This run uses the ASAP7 PDK with modified .lib files. The gates' delay, capacitance and power values were changed, so the results differ from those of the original ASAP7. The other PDK files (.lef, .gds, wire RC) are unchanged.

`src/rtl/heater_sched_pkg.sv`:
```
// Shared types for the two-heater power scheduler: FSM state encoding,
// heater index constants and the grant-selection helper.
package heater_sched_pkg;

    typedef enum logic [1:0] {
        ST_IDLE   = 2'd0,
        ST_ON_EXT = 2'd1,
        ST_ON_BED = 2'd2,
        ST_GAP    = 2'd3
    } state_e;

    localparam int HTR_EXT = 0;
    localparam int HTR_BED = 1;

    // Choose the next ON state from the effective requests; on a tie the
    // heater holding priority wins.
    function automatic state_e pick_grant(input logic [1:0] eff, input logic prio_bed);
        state_e st;
        st = ST_IDLE;
        if (eff[HTR_EXT] && eff[HTR_BED]) begin
            st = prio_bed ? ST_ON_BED : ST_ON_EXT;
        end else if (eff[HTR_EXT]) begin
            st = ST_ON_EXT;
        end else if (eff[HTR_BED]) begin
            st = ST_ON_BED;
        end
        return st;
    endfunction

endpackage

```
`src/rtl/runaway_timer.sv`:
```
// Per-heater runaway watchdog: counts consecutive request cycles and latches
// a fault when the limit is reached; a clear pulse releases it.
module runaway_timer
    import heater_sched_pkg::*;
#(
    parameter int RUNAWAY_CYCLES = 50_000_000
) (
    input  logic clk,
    input  logic rst_n,
    input  logic req_i,
    input  logic clr_i,
    output logic fault_o
);

    localparam logic [31:0] LIMIT    = 32'(RUNAWAY_CYCLES);
    localparam logic [31:0] LIMIT_M1 = 32'(RUNAWAY_CYCLES - 1);

    logic [31:0] cnt_q, cnt_d;
    logic        fault_q, fault_d;
    logic        set_w;

    // Fault fires only on the cycle the count reaches the limit, so a
    // saturated counter never re-asserts it against a later clear.
    assign set_w = req_i && (cnt_q == LIMIT_M1);

    always_comb begin
        cnt_d   = cnt_q;
        fault_d = fault_q;
        if (clr_i || !req_i) begin
            cnt_d = 32'd0;
        end else if (cnt_q != LIMIT) begin
            cnt_d = cnt_q + 32'd1;
        end
        if (set_w) begin
            fault_d = 1'b1;
        end else if (clr_i) begin
            fault_d = 1'b0;
        end
    end

    always_ff @(posedge clk or negedge rst_n) begin
        if (!rst_n) begin
            cnt_q   <= 32'd0;
            fault_q <= 1'b0;
        end else begin
            cnt_q   <= cnt_d;
            fault_q <= fault_d;
        end
    end

    assign fault_o = fault_q;

endmodule

```
`src/rtl/heater_scheduler.sv`:
```
// Time-slices a single heater power budget between extruder and bed:
// one heater on at a time, dead time between grants, runaway fault lockout.
module heater_scheduler
    import heater_sched_pkg::*;
#(
    parameter int SLICE_CYCLES   = 1000,
    parameter int GAP_CYCLES     = 100,
    parameter int RUNAWAY_CYCLES = 50_000_000
) (
    input  logic       clk,
    input  logic       rst_n,
    input  logic       req_ext,
    input  logic       req_bed,
    input  logic [1:0] clr_fault,
    output logic       heat_ext,
    output logic       heat_bed,
    output logic [1:0] fault,
    output logic       busy,
    output logic [1:0] dbg_state
);

    localparam int SW = $clog2(SLICE_CYCLES + 1);
    localparam int GW = $clog2(GAP_CYCLES + 1);
    localparam logic [SW-1:0] SLICE_LAST = SW'(SLICE_CYCLES - 1);
    localparam logic [GW-1:0] GAP_LAST   = GW'(GAP_CYCLES - 1);

    state_e        state_q, state_d;
    state_e        grant_w;
    logic [SW-1:0] slice_q, slice_d;
    logic [GW-1:0] gap_q, gap_d;
    logic          prio_bed_q, prio_bed_d;
    logic          armed_q;
    logic          heat_ext_q, heat_bed_q;
    logic [1:0]    fault_w;
    logic [1:0]    eff_w;

    runaway_timer #(.RUNAWAY_CYCLES(RUNAWAY_CYCLES)) u_rt_ext (
        .clk     (clk),
        .rst_n   (rst_n),
        .req_i   (req_ext),
        .clr_i   (clr_fault[HTR_EXT]),
        .fault_o (fault_w[HTR_EXT])
    );

    runaway_timer #(.RUNAWAY_CYCLES(RUNAWAY_CYCLES)) u_rt_bed (
        .clk     (clk),
        .rst_n   (rst_n),
        .req_i   (req_bed),
        .clr_i   (clr_fault[HTR_BED]),
        .fault_o (fault_w[HTR_BED])
    );

    assign eff_w = {req_bed, req_ext} & ~fault_w;

    // armed_q holds off the first grant until one edge after reset release.
    assign grant_w = armed_q ? pick_grant(eff_w, prio_bed_q) : ST_IDLE;

    always_comb begin
        state_d    = state_q;
        slice_d    = slice_q;
        gap_d      = gap_q;
        prio_bed_d = prio_bed_q;
        case (state_q)
            ST_IDLE: begin
                state_d = grant_w;
            end
            ST_ON_EXT: begin
                if (!eff_w[HTR_EXT] || (slice_q == SLICE_LAST && eff_w[HTR_BED])) begin
                    state_d = ST_GAP;
                end else if (slice_q != SLICE_LAST) begin
                    slice_d = slice_q + 1'b1;
                end
            end
            ST_ON_BED: begin
                if (!eff_w[HTR_BED] || (slice_q == SLICE_LAST && eff_w[HTR_EXT])) begin
                    state_d = ST_GAP;
                end else if (slice_q != SLICE_LAST) begin
                    slice_d = slice_q + 1'b1;
                end
            end
            ST_GAP: begin
                if (gap_q == GAP_LAST) begin
                    state_d = grant_w;
                end else begin
                    gap_d = gap_q + 1'b1;
                end
            end
            default: begin
                state_d = ST_IDLE;
            end
        endcase

        // Counters restart on every state change; priority flips on each grant.
        if (state_d != state_q) begin
            slice_d = '0;
            gap_d   = '0;
            if (state_d == ST_ON_EXT) begin
                prio_bed_d = 1'b1;
            end else if (state_d == ST_ON_BED) begin
                prio_bed_d = 1'b0;
            end
        end
    end

    always_ff @(posedge clk or negedge rst_n) begin
        if (!rst_n) begin
            state_q    <= ST_IDLE;
            slice_q    <= '0;
            gap_q      <= '0;
            prio_bed_q <= 1'b0;
            armed_q    <= 1'b0;
            heat_ext_q <= 1'b0;
            heat_bed_q <= 1'b0;
        end else begin
            state_q    <= state_d;
            slice_q    <= slice_d;
            gap_q      <= gap_d;
            prio_bed_q <= prio_bed_d;
            armed_q    <= 1'b1;
            heat_ext_q <= (state_d == ST_ON_EXT);
            heat_bed_q <= (state_d == ST_ON_BED);
        end
    end

    assign heat_ext  = heat_ext_q;
    assign heat_bed  = heat_bed_q;
    assign fault     = fault_w;
    assign busy      = (state_q != ST_IDLE);
    assign dbg_state = state_q;

endmodule
```
`config.mk`:
```
export PLATFORM = asap7
export DESIGN_NAME = heater_scheduler
export DESIGN_NICKNAME = d
export VERILOG_FILES = /design/src/rtl/heater_sched_pkg.sv /design/src/rtl/runaway_timer.sv /design/src/rtl/heater_scheduler.sv
export SDC_FILE = /design/constraint.sdc
export NUM_CORES = 1
export LEC_CHECK = 0
export ABC_AREA = 1
export BC_NLDM_LIB_FILES = /design/modified/asap7sc7p5t_AO_RVT_FF_nldm_211120.lib /design/modified/asap7sc7p5t_INVBUF_RVT_FF_nldm_220122.lib /design/modified/asap7sc7p5t_OA_RVT_FF_nldm_211120.lib /design/modified/asap7sc7p5t_SIMPLE_RVT_FF_nldm_211120.lib /design/modified/asap7sc7p5t_SEQ_RVT_FF_nldm_220123.lib
export BUFFER_PORTS_ARGS = -buffer_cell BUFx2_ASAP7_75t_R
export CORE_ASPECT_RATIO = 0.7
export CORE_MARGIN = 1.2
export CORE_UTILIZATION = 58
export CORNER = BC
export DETAILED_ROUTE_END_ITERATION = 16
export PLACE_DENSITY = 0.78
export SLEW_MARGIN = 20
export SYNTH_ARGS = -nofsm -noshare
export SYNTH_HDL_FRONTEND = slang
export SYNTH_SLANG_ARGS = --single-unit
```
`constraint.sdc`:
```
# times in ps, capacitances in fF
create_clock -name clk -period 485 [get_ports clk]
set_input_delay 121.25 -clock clk [delete_from_list [all_inputs] [get_ports clk]]
set_output_delay 121.25 -clock clk [all_outputs]
set_load 1 [all_outputs]
```
`asap7_excerpts/config.mk`:
```
# From asap7/config.mk (excerpt)
# A value set with ?= is a default, which the design's own settings replace.
export DONT_USE_CELLS          = *x1p*_ASAP7* *xp*_ASAP7*
export DONT_USE_CELLS          += SDF* ICG*
export IO_PLACER_H             ?= M4
export IO_PLACER_V             ?= M5
export PLACE_DENSITY ?= 0.60
export MIN_ROUTING_LAYER       ?= M2
export MIN_CLK_ROUTING_LAYER   ?= M4
export MAX_ROUTING_LAYER       ?= M7
```
`asap7_excerpts/tech.lef`:
```
# From asap7/lef/asap7_tech_1x_201209.lef (excerpt)
LAYER M2
  TYPE ROUTING ;
  DIRECTION HORIZONTAL ;
  WIDTH 0.018 ;
  PITCH 0.045 0.036 ;
END M2
LAYER M3
  TYPE ROUTING ;
  DIRECTION VERTICAL ;
  PITCH 0.036 ;
  WIDTH 0.018 ;
END M3
LAYER M4
  TYPE ROUTING ;
  DIRECTION HORIZONTAL ;
  PITCH 0.048 ;
  WIDTH 0.024 ;
END M4
LAYER M5
  TYPE ROUTING ;
  DIRECTION VERTICAL ;
  PITCH 0.048 ;
  WIDTH 0.024 ;
END M5
LAYER M6
  TYPE ROUTING ;
  DIRECTION HORIZONTAL ;
  PITCH 0.064 ;
  WIDTH 0.032 ;
END M6
LAYER M7
  TYPE ROUTING ;
  DIRECTION VERTICAL ;
  PITCH 0.064 ;
  WIDTH 0.032 ;
  TYPE ROUTING ;
  DIRECTION VERTICAL ;
END M7
# From asap7/lef/asap7sc7p5t_28_R_1x_220121a.lef (excerpt)
SITE asap7sc7p5t
  CLASS CORE ;
  SIZE 0.054 BY 0.270 ;
END asap7sc7p5t
```
`asap7_excerpts/setRC.tcl`:
```
# From asap7/setRC.tcl (excerpt)
# Resistance in kohm and capacitance in fF, per um of wire. Final timing uses extracted values instead.
set_layer_rc -layer M2 -resistance 4.62311E-02 -capacitance 1.84542E-01
set_layer_rc -layer M3 -resistance 3.63251E-02 -capacitance 1.53955E-01
set_layer_rc -layer M4 -resistance 2.03083E-02 -capacitance 1.89434E-01
set_layer_rc -layer M5 -resistance 1.93005E-02 -capacitance 1.71593E-01
set_layer_rc -layer M6 -resistance 1.18619E-02 -capacitance 1.76146E-01
set_layer_rc -layer M7 -resistance 1.25311E-02 -capacitance 1.47030E-01
set_wire_rc -signal -resistance 3.23151E-02 -capacitance 1.73323E-01
set_wire_rc -clock -resistance 5.13971E-02 -capacitance 1.44549E-01
```
`asap7_excerpts/modified/cells.lib`:
```
/* Modified .lib (not the original ASAP7 values) */
/* Excerpt of the modified library that the flow read. Cells: for some kinds of gate, the type with
   the most instances after synthesis of run 1. It also covers part of the worst setup path after
   layout of run 1. Some of that path's arcs have their delay table, with only the index points near
   the path's slews and loads. Where several tables fit an arc's edges, the slowest sets its delay;
   tables that set no delay on this path are left out. Further tables are examples, with their first
   few index points only. Units and nominal conditions, the same in each file, are given once.
   Everything else is left out. */
/* /design/modified/asap7sc7p5t_AO_RVT_FF_nldm_211120.lib (modified) */
library (asap7sc7p5t_AO_RVT_FF_nldm_211120) {
  delay_model : table_lookup;
  capacitive_load_unit (1,ff);
  leakage_power_unit : "1pW";
  time_unit : "1ps";
  voltage_unit : "1V";
  nom_voltage : 0.77;
  lu_table_template (delay_template_7x7_x1) {
    variable_1 : input_net_transition;
    variable_2 : total_output_net_capacitance;
  }
  cell (AO21x1_ASAP7_75t_R) {
    area : 0.08748;
    leakage_power () {
      value : 154.188;
    }
    pin (Y) {
      direction : output;
      function : "(A1 * A2) + (B)";
      timing () {
        related_pin : "A1";
        timing_sense : positive_unate;
        timing_type : combinational;
        cell_rise (delay_template_7x7_x1) {
          index_1 ("5, 10");
          index_2 ("0.72, 1.44, 2.88");
          values ( \
            "19.8119, 23.4667, 30.0131", \
            "21.2225, 24.8834, 31.4211" \
          );
        }
      }
    }
    pin (A1) {
      direction : input;
      capacitance : 0.830811;
      rise_capacitance : 0.830811;
      fall_capacitance : 0.81954;
    }
    pin (A2) {
      direction : input;
      capacitance : 0.849792;
      rise_capacitance : 0.849792;
      fall_capacitance : 0.849561;
    }
    pin (B) {
      direction : input;
      capacitance : 0.85018;
      rise_capacitance : 0.839936;
      fall_capacitance : 0.85018;
    }
  }
}
/* /design/modified/asap7sc7p5t_INVBUF_RVT_FF_nldm_220122.lib (modified) */
library (asap7sc7p5t_INVBUF_RVT_FF_nldm_211120) {
  lu_table_template (delay_template_7x7_x1) {
    variable_1 : input_net_transition;
    variable_2 : total_output_net_capacitance;
  }
  cell (BUFx2_ASAP7_75t_R) {
    area : 0.0729;
    leakage_power () {
      value : 121.77;
    }
    pin (Y) {
      direction : output;
      function : "A";
      timing () {
        related_pin : "A";
        timing_sense : positive_unate;
        timing_type : combinational;
        cell_rise (delay_template_7x7_x1) {
          index_1 ("5, 10");
          index_2 ("1.44, 2.88, 5.76");
          values ( \
            "12.1913, 14.3885, 18.2846", \
            "13.6562, 15.8478, 19.7462" \
          );
        }
      }
    }
    pin (A) {
      direction : input;
      capacitance : 0.784777;
      rise_capacitance : 0.784777;
      fall_capacitance : 0.78432;
    }
  }
  cell (INVx1_ASAP7_75t_R) {
    area : 0.04374;
    leakage_power () {
      value : 69.7987;
    }
    pin (Y) {
      direction : output;
      function : "!A";
    }
    pin (A) {
      direction : input;
      capacitance : 0.738413;
      rise_capacitance : 0.738372;
      fall_capacitance : 0.738413;
    }
  }
  cell (INVx6_ASAP7_75t_R) {
    area : 0.11664;
    pin (Y) {
      direction : output;
      function : "!A";
      timing () {
        related_pin : "A";
        timing_sense : negative_unate;
        timing_type : combinational;
        cell_rise (delay_template_7x7_x1) {
          index_1 ("80, 160");
          index_2 ("5.76, 11.52, 23.04");
          values ( \
            "16.6565, 23.0418, 32.4432", \
            "22.7848, 31.1784, 44.1405" \
          );
        }
      }
    }
    pin (A) {
      direction : input;
      capacitance : 4.17585;
      rise_capacitance : 4.17585;
      fall_capacitance : 4.17339;
    }
  }
}
/* /design/modified/asap7sc7p5t_OA_RVT_FF_nldm_211120.lib (modified) */
library (asap7sc7p5t_OA_RVT_FF_nldm_211120) {
  lu_table_template (delay_template_7x7_x1) {
    variable_1 : input_net_transition;
    variable_2 : total_output_net_capacitance;
  }
  cell (OAI21x1_ASAP7_75t_R) {
    area : 0.11664;
    leakage_power () {
      value : 96.1533;
    }
    pin (Y) {
      direction : output;
      function : "(!A1 * !A2) + (!B)";
      timing () {
        related_pin : "B";
        timing_sense : negative_unate;
        timing_type : combinational;
        when : "(!A1 * A2)";
        cell_fall (delay_template_7x7_x1) {
          index_1 ("20, 40");
          index_2 ("0.72, 1.44");
          values ( \
            "9.57324, 11.6215", \
            "11.9841, 14.6582" \
          );
        }
      }
    }
    pin (A1) {
      direction : input;
      capacitance : 1.21443;
      rise_capacitance : 1.21443;
      fall_capacitance : 1.20042;
    }
    pin (A2) {
      direction : input;
      capacitance : 1.05734;
      rise_capacitance : 1.05606;
      fall_capacitance : 1.05734;
    }
    pin (B) {
      direction : input;
      capacitance : 1.35131;
      rise_capacitance : 1.3507;
      fall_capacitance : 1.35131;
    }
  }
}
/* /design/modified/asap7sc7p5t_SIMPLE_RVT_FF_nldm_211120.lib (modified) */
library (asap7sc7p5t_SIMPLE_RVT_FF_nldm_250407) {
  lu_table_template (delay_template_7x7) {
    variable_1 : input_net_transition;
    variable_2 : total_output_net_capacitance;
  }
  power_lut_template (power_template_7x7) {
    variable_1 : input_transition_time;
    variable_2 : total_output_net_capacitance;
  }
  cell (AND3x1_ASAP7_75t_R) {
    area : 0.08748;
    cell_leakage_power : 107.041;
    leakage_power () {
      value : 107.041;
    }
    pin (Y) {
      direction : output;
      function : "(A * B * C)";
      timing () {
        related_pin : "A";
        timing_sense : positive_unate;
        timing_type : combinational;
        cell_rise (delay_template_7x7) {
          index_1 ("5, 10, 20");
          index_2 ("0.72, 1.44");
          values ( \
            "23.5706, 27.4014", \
            "25.4497, 29.2592", \
            "29.1745, 33.004" \
          );
        }
      }
    }
    pin (A) {
      direction : input;
      capacitance : 0.581457;
      rise_capacitance : 0.580656;
      fall_capacitance : 0.581457;
    }
    pin (B) {
      direction : input;
      capacitance : 0.545078;
      rise_capacitance : 0.545078;
      fall_capacitance : 0.535136;
    }
    pin (C) {
      direction : input;
      capacitance : 0.574421;
      rise_capacitance : 0.574421;
      fall_capacitance : 0.563795;
    }
  }
  cell (NAND2x1_ASAP7_75t_R) {
    area : 0.08748;
    cell_leakage_power : 72.2926;
    leakage_power () {
      value : 72.2926;
    }
    pin (Y) {
      direction : output;
      function : "(!A) + (!B)";
      internal_power () {
        related_pin : "B";
        rise_power (power_template_7x7) {
          index_1 ("5, 10, 20");
          index_2 ("0.72, 1.44");
          values ( \
            "0.33669, 0.368111", \
            "0.307081, 0.334342", \
            "0.296613, 0.312922" \
          );
        }
      }
    }
    pin (A) {
      direction : input;
      capacitance : 1.39188;
      rise_capacitance : 1.39188;
      fall_capacitance : 1.34845;
    }
    pin (B) {
      direction : input;
      capacitance : 1.39391;
      rise_capacitance : 1.39183;
      fall_capacitance : 1.39391;
    }
  }
  cell (NAND2x2_ASAP7_75t_R) {
    area : 0.1458;
    pin (Y) {
      direction : output;
      function : "(!A) + (!B)";
      timing () {
        related_pin : "B";
        timing_sense : negative_unate;
        timing_type : combinational;
        cell_fall (delay_template_7x7) {
          index_1 ("20, 40");
          index_2 ("2.88, 5.76, 11.52");
          values ( \
            "9.1981, 12.7255, 18.3623", \
            "11.3118, 15.9979, 23.2578" \
          );
        }
      }
    }
    pin (A) {
      direction : input;
      capacitance : 2.70783;
      rise_capacitance : 2.70783;
      fall_capacitance : 2.62669;
    }
    pin (B) {
      direction : input;
      capacitance : 2.86607;
      rise_capacitance : 2.86116;
      fall_capacitance : 2.86607;
    }
  }
  cell (NOR2x1_ASAP7_75t_R) {
    area : 0.08748;
    cell_leakage_power : 71.5617;
    leakage_power () {
      value : 71.5617;
    }
    pin (Y) {
      direction : output;
      function : "(!A * !B)";
      internal_power () {
        related_pin : "B";
        rise_power (power_template_7x7) {
          index_1 ("5, 10, 20");
          index_2 ("0.72, 1.44, 2.88");
          values ( \
            "1.09562, 1.12094, 1.1413", \
            "1.06747, 1.08847, 1.11614", \
            "1.0625, 1.07315, 1.0908" \
          );
        }
      }
    }
    pin (A) {
      direction : input;
      capacitance : 1.32912;
      rise_capacitance : 1.28436;
      fall_capacitance : 1.32912;
    }
    pin (B) {
      direction : input;
      capacitance : 1.34711;
      rise_capacitance : 1.34711;
      fall_capacitance : 1.34472;
    }
  }
  cell (NOR3x1_ASAP7_75t_R) {
    area : 0.16038;
    pin (Y) {
      direction : output;
      function : "(!A * !B * !C)";
      timing () {
        related_pin : "A";
        timing_sense : negative_unate;
        timing_type : combinational;
        cell_fall (delay_template_7x7) {
          index_1 ("80, 160, 320");
          index_2 ("0.72, 1.44");
          values ( \
            "14.214, 17.9125", \
            "18.7443, 23.5736", \
            "25.2254, 31.5599" \
          );
        }
      }
    }
    pin (A) {
      direction : input;
      capacitance : 1.75098;
      rise_capacitance : 1.75098;
      fall_capacitance : 1.74523;
    }
    pin (B) {
      direction : input;
      capacitance : 1.70372;
      rise_capacitance : 1.64361;
      fall_capacitance : 1.70372;
    }
    pin (C) {
      direction : input;
      capacitance : 1.65578;
      rise_capacitance : 1.58914;
      fall_capacitance : 1.65578;
    }
  }
  cell (OR4x1_ASAP7_75t_R) {
    area : 0.10206;
    cell_leakage_power : 78.5336;
    leakage_power () {
      value : 78.5336;
    }
    pin (Y) {
      direction : output;
      function : "(A) + (B) + (C) + (D)";
      timing () {
        related_pin : "A";
        timing_sense : positive_unate;
        timing_type : combinational;
        cell_rise (delay_template_7x7) {
          index_1 ("5, 10, 20");
          index_2 ("0.72, 1.44, 2.88");
          values ( \
            "11.1767, 13.4844, 17.8123", \
            "12.7737, 15.0841, 19.4247", \
            "14.975, 17.3315, 21.709" \
          );
        }
      }
    }
    pin (A) {
      direction : input;
      capacitance : 0.886856;
      rise_capacitance : 0.886856;
      fall_capacitance : 0.884763;
    }
    pin (B) {
      direction : input;
      capacitance : 0.828421;
      rise_capacitance : 0.812894;
      fall_capacitance : 0.828421;
    }
    pin (C) {
      direction : input;
      capacitance : 0.826651;
      rise_capacitance : 0.809549;
      fall_capacitance : 0.826651;
    }
    pin (D) {
      direction : input;
      capacitance : 0.851098;
      rise_capacitance : 0.832505;
      fall_capacitance : 0.851098;
    }
  }
  cell (TIEHIx1_ASAP7_75t_R) {
    area : 0.04374;
    cell_leakage_power : 1.02052;
    leakage_power () {
      value : 1.02052;
    }
    pin (H) {
      direction : output;
      function : "1";
    }
  }
  cell (XNOR2x2_ASAP7_75t_R) {
    area : 0.16038;
    cell_leakage_power : 177.52;
    leakage_power () {
      value : 177.52;
    }
    pin (Y) {
      direction : output;
      function : "(A * B) + (!A * !B)";
      timing () {
        related_pin : "A";
        timing_sense : non_unate;
        timing_type : combinational;
        cell_rise (delay_template_7x7) {
          index_1 ("5, 10");
          index_2 ("1.44, 2.88, 5.76");
          values ( \
            "31.5177, 34.9641, 41.1517", \
            "33.2739, 36.7285, 42.9099" \
          );
        }
      }
    }
    pin (A) {
      direction : input;
      capacitance : 1.33116;
      rise_capacitance : 1.32327;
      fall_capacitance : 1.33116;
    }
    pin (B) {
      direction : input;
      capacitance : 1.24764;
      rise_capacitance : 1.24764;
      fall_capacitance : 1.12941;
    }
  }
}
/* /design/modified/asap7sc7p5t_SEQ_RVT_FF_nldm_220123.lib (modified) */
library (asap7sc7p5t_SEQ_RVT_FF_nldm_220123) {
  lu_table_template (delay_template_7x7) {
    variable_1 : input_net_transition;
    variable_2 : total_output_net_capacitance;
  }
  power_lut_template (passive_power_template_7x1) {
    variable_1 : input_transition_time;
  }
  cell (DFFASRHQNx1_ASAP7_75t_R) {
    area : 0.37908;
    leakage_power () {
      value : 265.033;
    }
    pin (QN) {
      direction : output;
      function : "IQN";
      timing () {
        related_pin : "CLK";
        timing_sense : non_unate;
        timing_type : rising_edge;
        cell_fall (delay_template_7x7) {
          index_1 ("5, 10, 20");
          index_2 ("5.76, 11.52, 23.04");
          values ( \
            "71.0513, 90.6264, 125.57", \
            "72.9854, 92.5597, 127.473", \
            "76.5198, 96.0907, 130.997" \
          );
        }
      }
    }
    pin (CLK) {
      direction : input;
      capacitance : 0.568562;
      rise_capacitance : 0.568562;
      fall_capacitance : 0.568343;
      internal_power () {
        when : "(!D * !RESETN * !SETN * !QN)";
        rise_power (passive_power_template_7x1) {
          index_1 ("5, 10, 20");
          values ( \
            "0.54189, 0.534049, 0.526455" \
          );
        }
      }
    }
    pin (D) {
      direction : input;
      capacitance : 0.704475;
      rise_capacitance : 0.704475;
      fall_capacitance : 0.701177;
    }
    pin (RESETN) {
      direction : input;
      capacitance : 0.907287;
      rise_capacitance : 0.907287;
      fall_capacitance : 0.904342;
    }
    pin (SETN) {
      direction : input;
      capacitance : 1.31584;
      rise_capacitance : 1.31318;
      fall_capacitance : 1.31584;
    }
    ff (IQN,IQNN) {
      clear : "!SETN";
      clocked_on : "CLK";
      next_state : "!D";
      preset : "!RESETN";
    }
  }
}
```
# results with the modified .lib
=== Yosys cells after proc, flatten, opt, wreduce, memory -nomap -nowiden ===
Cells that the tools add are included.

* Add/subtract/negate cells: 4
* Equal/unequal tests: 16
* Multiplexer cells: 27
* Bitwise logic cells: 2
* Reductions and logical operators: 25

{| class="wikitable"
|+ Operator list
! cell !! count
|-
| 32-bit two-way mux || 4
|-
| 32-bit by 1-bit adder with 32-bit output, second input constant || 2
|-
| 32-bit by 26-bit equality test with 1-bit output, second input constant || 2
|-
| 32-bit by 26-bit != test with 1-bit output, second input constant || 2
|-
| 10-bit two-way mux || 4
|-
| 7-bit two-way mux || 3
|-
| 10-bit case mux with 2 select lines || 1
|-
| 2-bit two-way mux || 8
|-
| 2-bit nonzero test || 7
|-
| 10-bit by 1-bit adder with 10-bit output, second input constant || 1
|-
| 10-bit equality test, second input constant || 1
|-
| 10-bit != test, second input constant || 1
|-
| 2-bit case mux with 4 select lines || 1
|-
| 7-bit by 1-bit adder with 7-bit output, second input constant || 1
|-
| 7-bit equality test, second input constant || 1
|-
| 2-bit equality test, second input constant || 3
|-
| 1-bit two-way mux || 6
|-
| 3-bit != test, second input constant || 2
|-
| 1-bit logical AND || 5
|-
| 2-bit by 1-bit equality test with 1-bit output, second input constant || 2
|-
| 1-bit zero test || 4
|-
| 1-bit logical OR || 4
|-
| 2-bit AND reduction || 2
|-
| 3-bit AND reduction || 1
|-
| 6 further kinds || 6
|}

* Register bits after elaboration: 89
* Bits of input ports: 6

=== Depth between registers and ports, before layout ===
Gate-level depths: netlist of run 1.

* Depth in word-level cells: 11
* Depth in mapped cells: 13

=== Hierarchy ===
A second synthesis of run 1 with hierarchy kept.

* Cell total of the unflattened synthesis: 753
* Area total of the unflattened synthesis: 97.336 um^2

{| class="wikitable"
|+ By module, submodules not included
! module !! instances !! cells an instance !! area an instance (um^2)
|-
| runaway_timer || 2 || 287 || 35.969
|-
| heater_scheduler || 1 || 179 || 25.398
|}

=== Worst setup path after synthesis of run 1 ===
Ideal clock, no wire load.

* Path type: input -> register
* From: in req_bed
* To: reg slice_q[5]
* Setup time: 18.9 ps
* Data arrival time: 274.0 ps
* Required time: 466.1 ps
* Slack: 192.0 ps
* Cell stages on the path: 7
* Path buffers: 0
* Cell sequence: INVx1 -> OR4x1 -> OAI21x1 -> NAND2x1 -> NOR3x1 -> NOR2x1 -> NOR3x2

* Word-level cells in the longest chain between the ends: 10
* Elaborated cells between the ends (all ways): 20

{| class="wikitable"
|+ RTL lines
! what !! line !! RTL
|-
| from (decl) || heater_scheduler.sv:13 || <nowiki>input logic req_bed,</nowiki>
|-
| 2-bit bitwise AND (*) || heater_scheduler.sv:53 || <nowiki>assign eff_w = {req_bed, req_ext} & ~fault_w;</nowiki>
|-
| 2-bit two-way mux || heater_sched_pkg.sv:24 || <nowiki>end else if (eff[HTR_BED]) begin</nowiki>
|-
| 2-bit two-way mux || heater_sched_pkg.sv:22 || <nowiki>end else if (eff[HTR_EXT]) begin</nowiki>
|-
| 2-bit two-way mux || heater_sched_pkg.sv:20 || <nowiki>if (eff[HTR_EXT] && eff[HTR_BED]) begin</nowiki>
|-
| 2-bit two-way mux || heater_scheduler.sv:56 || <nowiki>assign grant_w = armed_q ? pick_grant(eff_w, prio_bed_q) : ST_IDLE;</nowiki>
|-
| 2-bit two-way mux || heater_scheduler.sv:82 || <nowiki>if (gap_q == GAP_LAST) begin</nowiki>
|-
| 2-bit case mux with 4 select lines || heater_scheduler.sv:63 || <nowiki>case (state_q)</nowiki>
|-
| 2-bit != test || heater_scheduler.sv:94 || <nowiki>if (state_d != state_q) begin</nowiki>
|-
| 3-bit != test (no source line) / 3-bit nonzero test (equally long branches) || -- ||
|-
| 3-bit AND reduction (no source line) || -- ||
|-
| to (signal assigned) || heater_scheduler.sv:116 || <nowiki>slice_q <= slice_d;</nowiki>
|-
| to (decl) || heater_scheduler.sv:29 || <nowiki>logic [SW-1:0] slice_q, slice_d;</nowiki>
|}

Mark *: on every way between the ends. The rest lies on a longest branch, timed or not.
A chain may end at the register's enable or synchronous reset.

=== Final worst setup path of run 1 ===
* From: reg state_q[1], in the netlist dbg_state[1]
* To: reg slice_q[1]

* Word-level cells in the longest chain between the ends: 5
* Elaborated cells between the ends (all ways): 15

{| class="wikitable"
|+ RTL lines
! what !! line !! RTL
|-
| from (decl) || heater_scheduler.sv:27 || <nowiki>state_e state_q, state_d;</nowiki>
|-
| from (signal assigned) || heater_scheduler.sv:115 || <nowiki>state_q <= state_d;</nowiki>
|-
| 2-bit equality test (tied with other cells) || heater_scheduler.sv:63 ||
|-
| 2-bit case mux with 4 select lines (*) || heater_scheduler.sv:63 ||
|-
| net state_d[0] || heater_scheduler.sv:27 ||
|-
| 2-bit != test (*) || heater_scheduler.sv:94 ||
|-
| 3-bit != test (no source line) / 3-bit nonzero test (equally long branches) || -- ||
|-
| 3-bit AND reduction (no source line) || -- ||
|}

Mark *: on every way through the listed nets, which the timed path passes. The rest lies on a longest branch.

=== Cells and area after synthesis of run 1, for the excerpt's cell types ===
{| class="wikitable"
|+ Instances and area
! cell type !! count !! area of all instances (um^2)
|-
| NOR2x1 || 109 || 9.535
|-
| INVx1 || 102 || 4.461
|-
| DFFASRHQNx1 || 89 || 33.738
|-
| NAND2x1 || 68 || 5.949
|-
| OAI21x1 || 38 || 4.432
|-
| AND3x1 || 28 || 2.449
|-
| NOR3x1 || 23 || 3.689
|-
| OR4x1 || 23 || 2.347
|-
| BUFx2 || 8 || 0.583
|-
| XNOR2x2 || 6 || 0.962
|-
| NAND2x2 || 6 || 0.875
|-
| AO21x1 || 6 || 0.525
|-
| INVx6 || 2 || 0.233
|-
| TIEHIx1 || 1 || 0.044
|-
| types not in the excerpt (21) || 95 || 12.466
|-
| all cells || 604 || 82.290
|}

=== Cell delays on the worst setup path of the routed design of run 1 ===
Extracted parasitics: loads include the wires, and delays are computed at the effective capacitance, not at the whole load.

* Path type: register -> register
* Launch clock arrival: 47.3 ps

{| class="wikitable"
|+ Arcs
! cell type !! pins !! transitions !! input wire delay (ps) !! input slew (ps) !! load capacitance (fF) !! cell delay (ps) !! output arrival (ps)
|-
| DFFASRHQNx1 || CLK -> QN || rise -> fall || 0.0 || 19.4 || 12.20 || 97.1 || 144.5
|-
| INVx6 || A -> Y || fall -> rise || 1.6 || 92.2 || 5.91 || 17.6 || 163.7
|-
| NOR2x1 || B -> Y || rise -> fall || 0.5 || 22.3 || 5.27 || 19.0 || 183.2
|-
| INVx2 || A -> Y || fall -> rise || 0.5 || 42.6 || 4.58 || 18.5 || 202.1
|-
| OAI21x1 || B -> Y || rise -> fall || 0.3 || 24.3 || 1.39 || 12.1 || 214.5
|-
| NOR2x1 || A -> Y || fall -> rise || 0.1 || 14.3 || 3.86 || 15.2 || 229.8
|-
| NOR2x2 || A -> Y || rise -> fall || 0.3 || 24.5 || 3.20 || 12.6 || 242.6
|-
| NAND2x1 || B -> Y || fall -> rise || 0.2 || 14.0 || 2.90 || 13.8 || 256.7
|-
| NAND2x2 || B -> Y || rise -> fall || 0.2 || 23.0 || 6.13 || 13.4 || 270.3
|-
| NAND2x2 || A -> Y || fall -> rise || 0.5 || 18.5 || 41.81 || 56.7 || 327.6
|-
| NOR3x1 || A -> Y || rise -> fall || 8.7 || 130.0 || 0.87 || 17.9 || 354.2
|}

* Data arrival time: 354.3 ps
* Required time: 526.0 ps
* Slack: 171.7 ps

# results with the modified .lib
==> results.json, run 1 <==
{
  "reg2reg_from": "dbg_state[1]",
  "final_common_cell": "NOR2x1",
  "die_height_microns": 12.4,
  "first_iter_violations": 145,
  "fmax_mhz": 3190,
  "r2r_slack_ps": 172,
  "drv_slew": 0,
  "r2r_end": "slice_q[1]",
  "io_pins": 13,
  "finalNetCount": 713,
  "die_w_microns": 16.6,
  "hold-path-cell-count": 1,
  "final_cell_mix": "109 x NOR2x1, 105 x INVx1, 90 x TIEHIx1",
  "dieArea_sq_um": 206,
  "rsz0062_at_grt": "false",
  "cts_tree": "done",
  "seq_area_frac_synth": 0.410,
  "wl_per_cell_microns": 1.62,
  "cts_root_buf": "BUFx4",
  "wl_m2_microns": 537,
  "m3_wirelength_microns": 616,
  "yosys_warnings": 1,
  "row_count": 36,
  "post_drt_via_cell_ratio": 6.56,
  "peakVddDrop_v": 0.00290,
  "remaining_drc_errors": 0,
  "drt_pre_antenna_iters": 4,
  "vias": 5135,
  "routed_wl_microns": 1270,
  "finalSetupViolCount": 0,
  "ys_ff_latch": 89,
  "hp-class": "flip-flop to flip-flop",
  "hold_end": "prio_bed_q",
  "cts_resized": 0,
  "seqPwrFrac": 0.507,
  "syn-instance-count": 604,
  "max_slew_margin": 0.498,
  "p_leak_nw": 54.2,
  "finalCritPeriodShare": 0.646,
  "postCtsSetupBuffers": 0,
  "hold_buffers": 0,
  "synth_comb_area_leader": "simple AND/OR/NAND/NOR gates",
  "synth-compound-area-share": 0.0847,
  "synth_xor_area_frac": 0.0136,
  "cp_max_fo": 15,
  "grt_pass1_vias": 4837,
  "fin_skew_ps": 5.33,
  "critical_path_class": "flip-flop to flip-flop",
  "cts.sinks": 89,
  "layout-drive-gt1-share": 0.138,
  "place_area_sq_um": 88.3,
  "final_core_util": 0.652,
  "antennaDiodeCount": 0,
  "grt_use_total": 0.0787,
  "comb_power_share": 0.251,
  "p_sw_mw": 0.212,
  "final_hold_viol_count": 0,
  "setup_tns_ps": 0,
  "worst_pin_slew_ps": 161,
  "powerDensity_nw_per_um2": 7380,
  "hold_slack_ps": 52.5,
  "core_area_sq_um": 138,
  "route.m4.wl_microns": 97,
  "io_buffers": 12,
  "worstSetupStartpointType": "flip-flop",
  "start_util": 0.598,
  "sw_frac_of_total": 0.321,
  "yosys.area_share.adder": 0,
  "period_minus_slack_ps": 313,
  "dp_hpwl_microns": 957,
  "grt-ovfl-total": 0,
  "grt_pass1_wl_microns": 2170,
  "synth_cell_types": 35,
  "clkSlewWorstSetupHoldPaths_ps": 19,
  "syn2layout_area_growth_pct": 8.93,
  "max_cap_violations": 0,
  "netlist_area_sq_um": 82.3,
  "yosys.area_share.simple": 0.415,
  "min-delay-start": "prio_bed_q",
  "required_ps": 526,
  "ant_nets": 0,
  "clock_path_buffers": 2,
  "cell_internal_pwr_mw": 0.449,
  "htree_levels": 3,
  "grt_start_max_net_pins": 90,
  "status": "complete, no violations",
  "cts_made_buffers": 9,
  "globalplace.congestion": 0.560,
  "cp-end-kind": "flip-flop",
  "r2r_cells": 10,
  "worstPathArrival_ps": 354,
  "power_frac_clock": 0.242,
  "syn_area_per_cell_sq_um": 0.136,
  "clk_latency_ps": 50,
  "fin_area_sq_um": 89.6
}
==> registers in the layout (all words and copies together) (netlist names) <==
signal	cells
heat_ext	1
u_rt_ext.fault_o	1
slice_q	10
heat_bed	1
u_rt_bed.fault_o	1
armed_q	1
dbg_state	2
u_rt_ext.cnt_q	32
prio_bed_q	1
u_rt_bed.cnt_q	32
gap_q	7
==> worst max-delay path by stage <==
stage / startpoint / end / slack, ps / cells past startpoint
after CTS: dbg_state[1] / busy / 175 / 2
after global routing: slice_q[0] / slice_q[1] / 165 / 9
after detailed placement: req_bed / slice_q[1] / 144 / 9
final: dbg_state[1] / slice_q[1] / 172 / 10
after global placement: req_bed / slice_q[0] / 150 / 9
after floorplan: req_bed / slice_q[5] / 192 / 7
==> worst max-delay path, stage by stage (launching register included) <==
cell and delay (ps):
DFFASRHQNx1 97, INVx6 18, NOR2x1 19, INVx2 18, OAI21x1 12, NOR2x1 15, NOR2x2 13, NAND2x1 14
NAND2x2 13, NAND2x2 57, NOR3x1 18
==> routing by layer <==
layer | part of all wire | GRT usage | up-vias
M7 | 0 | 0 | -
M6 | 0 | 0 | 0
M5 | 0.013 | 0.0136 | 0
M4 | 0.076 | 0.0176 | 16
M3 | 0.49 | 0.158 | 238
M2 | 0.42 | 0.195 | 2858
M1 | - | - | 2023
==> Yosys cell counts (all sizes together) <==
cell type	n	area share
AND2	8	0.0085
AND3	28	0.030
AND4	7	0.0087
AND5	2	0.0028
AO21	6	0.0064
AOI21	1	0.0014
BUF	12	0.015
DFFASRHQN	89	0.41
INV	110	0.061
NAND2	74	0.083
NAND3	17	0.035
NOR2	123	0.14
NOR3	28	0.063
OA21	15	0.019
OA31	1	0.0027
OAI21	38	0.054
OAI22	1	0.0018
OR2	6	0.0064
OR3	1	0.0011
OR4	23	0.029
OR5	6	0.0085
TIEHI	1	0.00053
XNOR2	6	0.012
XOR2	1	0.0019
==> power groups by stage <==
stage | logic [mW] | clock network, mW | registers (mW)
2_1_floorplan | 0.156 | 0 | 0.340
3_3_place_gp | 0.164 | 0 | 0.344
3_5_place_dp | 0.166 | 0 | 0.344
4_1_cts | 0.166 | 0.163 | 0.335
5_1_grt | 0.172 | 0.170 | 0.336
6_report | 0.166 | 0.160 | 0.335
==> through the flow <==
stage | power, mW | instances | setup slack (ps)
global route | 0.679 | 783 | 165
CTS | 0.664 | 783 | 175
finish | 0.661 | 783 | 172
floorplan | 0.496 | 693 | 192
detailed placement | 0.510 | 768 | 144
global placement | 0.508 | 768 | 150
==> kinds of logic (layout without fill, tap and decap cells) <==
kind of cell           Yosys count  in the layout
AND/OR/NAND/NOR                323            323
buffers and inverters          122            140
flip-flops                      89             89
AO/OA/AOI/OAI                   62             62
XOR/XNOR                         7              7
other                            1             90
==> cell type report <==
cell class	count	area [sq um]
flip-flops and latches	89	33.7
inverters	110	5.06
clock inverters	5	0.292
clock buffers	10	1.06
tie cells	90	3.94
fillers	737	47.9
well taps	72	2.10
repair buffers	15	1.20
multi-input cells	392	42.3
Note: power is estimated with default switching activity, not from simulation.
==> run 2, diff against run 1 <==
--- a/config.mk
+++ b/config.mk
@@ -5,7 +5,7 @@
 export SDC_FILE = /design/constraint.sdc
 export NUM_CORES = 1
 export LEC_CHECK = 0
-export ABC_AREA = 1
+export ABC_AREA = 0
 export BC_NLDM_LIB_FILES = /design/modified/asap7sc7p5t_AO_RVT_FF_nldm_211120.lib /design/modified/asap7sc7p5t_INVBUF_RVT_FF_nldm_220122.lib /design/modified/asap7sc7p5t_OA_RVT_FF_nldm_211120.lib /design/modified/asap7sc7p5t_SIMPLE_RVT_FF_nldm_211120.lib /design/modified/asap7sc7p5t_SEQ_RVT_FF_nldm_220123.lib
 export BUFFER_PORTS_ARGS = -buffer_cell BUFx2_ASAP7_75t_R
 export CORE_ASPECT_RATIO = 0.7
==> constraint.sdc (replaced) <==
# times in ps, capacitances in fF
create_clock -name clk -period 290 [get_ports clk]
set_input_delay 72.5 -clock clk [delete_from_list [all_inputs] [get_ports clk]]
set_output_delay 72.5 -clock clk [all_outputs]
set_load 1 [all_outputs]
# results with the modified .lib
==> run 2 against run 1 <==
  * The flow now finishes with violations (setup timing)
  * Setup slack lost 190 ps
  * Worst hold slack lost 23 ps
  * Non-clock buffer count rose by 88
  * Synthesized cell count decreased by 29%
  * Flip-flop and latch count stayed put
  * Register-to-register slack got worse by 190 ps
  * Global-route usage grew 0.87 points
  * First-iteration DRC count fell by 6.2%
  * Routed wire length shrank 7.0%
  * Cell area fell by 9.2%
  * Total power up 57%
  * Critical path type unchanged
  * Critical endpoint is now u_rt_bed.cnt_q[26]
  * Largest cell class is now registers
==> results.json, run 2 <==
{
  "finalCritPeriodShare": 1.05,
  "place_area_sq_um": 78.8,
  "layout-drive-gt1-share": 0.325,
  "yosysMostFrequentCell": "DFFASRHQNx1",
  "period_minus_slack_ps": 304,
  "first_iter_violations": 136,
  "dp_slack_ps": -10.7,
  "max_slew_margin": 0.619,
  "remaining_drc_errors": 0,
  "layout_setup_ws_ps": -13.7,
  "finalSetupViolCount": 10,
  "ys_ff_latch": 89,
  "io_buffers": 12,
  "die_height_microns": 11.3,
  "cts.sinks": 89,
  "worstPathArrival_ps": 336,
  "wl_per_cell_microns": 1.72,
  "cts_root_buf": "BUFx4",
  "crit_path_start": "u_rt_bed.cnt_q[2]",
  "die_w_microns": 15.1,
  "yosysTopAreaCellShare": 0.512,
  "dieArea_sq_um": 171,
  "routed_wl_microns": 1180,
  "powerDensity_nw_per_um2": 12800,
  "clk_latency_ps": 49,
  "antennaDiodeCount": 0,
  "fmax_mhz": 3290,
  "htree_levels": 3,
  "start_util": 0.601,
  "synth_top_area_cell": "DFFASRHQNx1",
  "grt_pass1_wl_microns": 1950,
  "globalplace.congestion": 0.580,
  "hp-class": "input pin to async pin",
  "r2r_cells": 6,
  "reg_top3": "u_rt_bed.cnt_q (32), u_rt_ext.cnt_q (32), slice_q (10)",
  "yosys_warnings": 1,
  "netlist_area_sq_um": 65.9,
  "clkSlewWorstSetupHoldPaths_ps": 20,
  "post_drt_via_cell_ratio": 6.94,
  "cp_max_fo": 4,
  "required_ps": 322,
  "cts_made_buffers": 9,
  "clock_path_buffers": 2,
  "row_count": 32,
  "syn_area_per_cell_sq_um": 0.154,
  "cp-end-kind": "flip-flop",
  "io_pins": 13,
  "worstSetupStartpointType": "flip-flop",
  "seq_area_frac_synth": 0.512,
  "final_core_util": 0.742,
  "status": "finished, violations left",
  "synthFlopType": "DFFASRHQNx1",
  "drt_pre_antenna_iters": 4,
  "cts_tree": "done",
  "grt_start_max_net_pins": 39,
  "fin_skew_ps": 4.31,
  "final_cell_mix": "90 x TIEHIx1, 89 x DFFASRHQNx1, 88 x BUFx3",
  "fillers": 529,
  "max_cap_violations": 0,
  "worst_pin_slew_ps": 122,
  "final_hold_viol_count": 0,
  "critical_path_class": "flip-flop to flip-flop",
  "grt-ovfl-total": 0,
  "synth_area_leaders": "DFFASRHQNx1 51%, AND3x1 8.1%, NAND2x1 5.3%",
  "setup_tns_ps": -76.0,
  "p_leak_nw": 64.6,
  "syn-instance-count": 427,
  "core_area_sq_um": 110,
  "dp_hpwl_microns": 869,
  "syn2layout_area_growth_pct": 23.5,
  "drv_slew": 0,
  "synthArstFlopShare": 1.00,
  "rsz0062_at_grt": "true",
  "r2r_end": "u_rt_bed.cnt_q[26]",
  "ant_nets": 0,
  "synth_cell_types": 31,
  "finalNetCount": 622,
  "r2r_slack_ps": -14,
  "hold_slack_ps": 29.9,
  "hold_buffers": 0,
  "vias": 4754,
  "grt_use_total": 0.0874,
  "grt_pass1_vias": 4294,
  "reg2reg_from": "u_rt_bed.cnt_q[2]",
  "fin_area_sq_um": 81.4,
  "peakVddDrop_v": 0.00347,
  "ys_top_cells_by_count": "89 x DFFASRHQNx1, 61 x AND3x1, 40 x NAND2x1",
  "final_common_cell": "TIEHIx1",
  "failed_checks": "setup timing"
}
[run 2: cell types whose count changed after synthesis, sizes merged, moves of 25 or more]
cell	change
NOR2	-118
OR3	+31
NAND2	-34
INV	-82
AND3	+33
NOR3	-25
[run 2: repair_timing]
action	in CTS	in global routing
hold endpoints to repair	0	0
setup buffers	4	7
endpoints found under the setup margin	20	23
gates cloned	0	0
gates resized for setup	1	0
pin swaps	9	9
[run 2: metal layers]
metal | track usage | wire [microns] | part of all wire | vias to the layer above
M1 | - | - | - | 1792
M2 | 0.206 | 450 | 0.38 | 2659
M3 | 0.177 | 601 | 0.51 | 283
M4 | 0.0253 | 108 | 0.092 | 20
M5 | 0.0180 | 19 | 0.016 | 0
M6 | 0 | 0 | 0 | 0
M7 | 0 | 0 | 0 | -
[run 2: per-stage QoR]
stage | power, mW | std cells
after floorplan | 0.709 | 516
after global placement | 0.751 | 659
after detailed placement | 0.754 | 659
after CTS | 1.04 | 679
after global routing | 1.06 | 685
final | 1.04 | 685
[run 2: worst max-delay path by stage]
stage / to / slack (ps)
floorplan: u_rt_bed.cnt_q[29] / -52
global placement: u_rt_bed.cnt_q[26] / -9
detailed placement: u_rt_bed.cnt_q[26] / -11
CTS: u_rt_bed.cnt_q[26] / -13
global route: u_rt_bed.cnt_q[26] / -17
finish: u_rt_bed.cnt_q[26] / -14
[run 2: kinds of logic after synthesis]
family / Yosys count / share of synthesized area
compound gates: 42 / 0.0715
xor+xnor: 21 / 0.0511
buf+inv: 42 / 0.0354
flops: 89 / 0.512
other cells: 1 / 0.000664
simple gates: 232 / 0.329
[run 2: worst max-delay path, stage by stage, from the launching register on]
cell         delay (ps)
DFFASRHQNx1          59
OR5x2                48
OR5x2                49
OR3x2                32
OR4x2                38
XOR2x2               39
AND2x2               22
[run 2: layout make-up]
type	count	area, sq um	share of cell area
flip-flops and latches	89	33.7	0.415
multi-input cells	295	29.9	0.368
repair buffers	103	9.01	0.111
tie cells	90	3.94	0.0484
well taps	64	1.87	0.0229
clock buffers	12	1.41	0.0174
inverters	28	1.27	0.0156
clock inverters	4	0.219	0.00269
[run 2: report_power, final]
part | leakage (nW) | switching, mW | total [mW] | internal (mW)
Combinational | 50.2 | 0.0881 | 0.199 | 0.110
Sequential | 12.6 | 0.0314 | 0.543 | 0.512
Clock | 1.81 | 0.170 | 0.298 | 0.127
Total | 64.6 | 0.290 | 1.04 | 0.749
==> run 3, diff against run 2 <==
--- a/config.mk
+++ b/config.mk
@@ -10,10 +10,10 @@
 export BUFFER_PORTS_ARGS = -buffer_cell BUFx2_ASAP7_75t_R
 export CORE_ASPECT_RATIO = 0.7
 export CORE_MARGIN = 1.2
-export CORE_UTILIZATION = 58
+export CORE_UTILIZATION = 62
 export CORNER = BC
 export DETAILED_ROUTE_END_ITERATION = 16
-export PLACE_DENSITY = 0.78
+export PLACE_DENSITY = 0.82
 export SLEW_MARGIN = 20
 export SYNTH_ARGS = -nofsm -noshare
 export SYNTH_HDL_FRONTEND = slang
# results with the modified .lib
==> run 3 against run 2 <==
  * The run still ends with setup timing unresolved
  * Flip-flop and latch count is the same
  * Register-to-register slack lost 2 ps
  * Setup slack worse by 2.2 ps
  * Largest power group unchanged
  * Clock power fell by 1%
  * Sequential share of layout area down 0.38 points
  * Final cell count grew 0.29%
  * Maximum frequency shrank 0.71%
  * Routed wire length is 0.42% lower
  * Highest routed layer unchanged
  * Cell area increased by 0.93%
  * Non-clock buffer count up 5
==> results.json, run 3 (synthesized netlist as in run 2, its figures left out) <==
{
  "clk_latency_ps": 49,
  "grt_pass1_wl_microns": 1990,
  "dieArea_sq_um": 162,
  "multi_input_comb_area_sq_um": 30.0,
  "critical_path_class": "flip-flop to flip-flop",
  "route.m4.wl_microns": 136,
  "clock_path_buffers": 2,
  "grt_use_total": 0.0920,
  "finalSetupViolCount": 15,
  "final_hold_viol_count": 0,
  "reg_top3": "u_rt_bed.cnt_q (32), u_rt_ext.cnt_q (32), slice_q (10)",
  "htree_levels": 3,
  "cp_max_fo": 4,
  "post_drt_via_cell_ratio": 7.03,
  "grt-ovfl-total": 0,
  "rsz0062_at_grt": "true",
  "routed_wl_microns": 1170,
  "max_cap_violations": 0,
  "dp_slack_ps": -22.5,
  "layout_setup_ws_ps": -15.8,
  "max_slew_margin": 0.616,
  "syn2layout_area_growth_pct": 24.6,
  "worstPathArrival_ps": 338,
  "finalCritPeriodShare": 1.05,
  "cts.sinks": 89,
  "wl_per_cell_microns": 1.71,
  "drt_pre_antenna_iters": 4,
  "worst_pin_slew_ps": 123,
  "antennaDiodeCount": 0,
  "row_count": 31,
  "vias": 4833,
  "cts_made_buffers": 9,
  "worstSetupStartpointType": "flip-flop",
  "dp_cells": 661,
  "clkSlewWorstSetupHoldPaths_ps": 22,
  "core_area_sq_um": 103,
  "cp-end-kind": "flip-flop",
  "failed_checks": "setup timing",
  "die_w_microns": 14.7,
  "wl_m2_microns": 417,
  "io_pins": 13,
  "layout-drive-gt1-share": 0.333,
  "dp_hpwl_microns": 863,
  "status": "finished, violations left",
  "start_util": 0.642,
  "powerDensity_nw_per_um2": 12600,
  "final_common_cell": "TIEHIx1",
  "period_minus_slack_ps": 306,
  "die_height_microns": 11.0,
  "hp-class": "input pin to async pin",
  "globalplace.congestion": 0.574,
  "m3_wirelength_microns": 597,
  "required_ps": 323,
  "cts_root_buf": "BUFx4",
  "grt_start_max_net_pins": 41,
  "fmax_mhz": 3270,
  "final_cell_mix": "90 x TIEHIx1, 89 x DFFASRHQNx1, 87 x BUFx3",
  "drv_slew": 0,
  "hold_buffers": 0,
  "ant_nets": 0,
  "cts_tree": "done",
  "p_leak_nw": 67.4,
  "first_iter_violations": 215,
  "fillers": 462,
  "finalNetCount": 627,
  "peakVddDrop_v": 0.00351,
  "grt_pass1_vias": 4416,
  "final_cells": 687,
  "hold_slack_ps": 25.7,
  "fin_skew_ps": 3.87,
  "regArea_sq_um": 33.7,
  "remaining_drc_errors": 0,
  "io_buffers": 12
}
## run 3: final timing paths
check | start | end | slack [ps] | depth (start not counted)
hold / removal | rst_n | slice_q[5] | 26 | 1
setup / recovery | u_rt_bed.cnt_q[1] | u_rt_bed.cnt_q[29] | -16 | 6
hold reg to reg | u_rt_ext.cnt_q[29] | u_rt_ext.cnt_q[29] | 63 | 1
setup reg to reg | u_rt_bed.cnt_q[1] | u_rt_bed.cnt_q[29] | -16 | 6
min in group clk | clr_fault[0] | u_rt_ext.cnt_q[1] | 40 | 3
max in group asynchronous | rst_n | u_rt_bed.cnt_q[19] | 193 | 2
## run 3: worst max-delay path: stages, from the launching register on
cell,delay [ps]
DFFASRHQNx1,60
OR5x2,48
OR5x2,50
OR5x1,39
OR3x2,32
XOR2x2,37
AND2x2,22
## run 3: area by class of cell
cell class | count | share of cell area
Tap cell | 62 | 0.0220
Clock buffer | 11 | 0.0151
Tie cell | 90 | 0.0479
Multi-Input combinational cell | 295 | 0.365
Timing Repair Buffer | 108 | 0.119
Inverter | 28 | 0.0154
Sequential cell | 89 | 0.411
Clock inverter | 4 | 0.00408
## run 3: power by group
group | switching [mW] | leakage [nW] | total, mW | internal [mW]
clock | 0.176 | 1.88 | 0.294 | 0.118
combinational | 0.0891 | 52.9 | 0.201 | 0.111
sequential | 0.0314 | 12.6 | 0.543 | 0.512
total | 0.296 | 67.4 | 1.04 | 0.741
## run 3: timing repair
action	4_1_cts	5_1_grt
setup buffers	9	2
pin swaps	19	14
resized for setup	0	4
setup endpoints to repair	27	22
## run 3: layer usage
metal  GRT usage  part of all wire
M7             0                 0
M6             0                 0
M5        0.0220             0.020
M4        0.0250              0.12
M3         0.185              0.51
M2         0.219              0.36
## run 3: metrics by stage
stage / power [mW] / utilization / TNS, ps / cell area [sq um]
3_5_place_dp: 0.756 / 0.773 / -223 / 79.3
5_1_grt: 1.06 / 0.800 / -199 / 82.1
6_report: 1.04 / 0.800 / -112 / 82.1
2_1_floorplan: 0.709 / - / -518 / 69.9
3_3_place_gp: 0.753 / 0.773 / -163 / 79.3
4_1_cts: 1.04 / 0.796 / -104 / 81.7
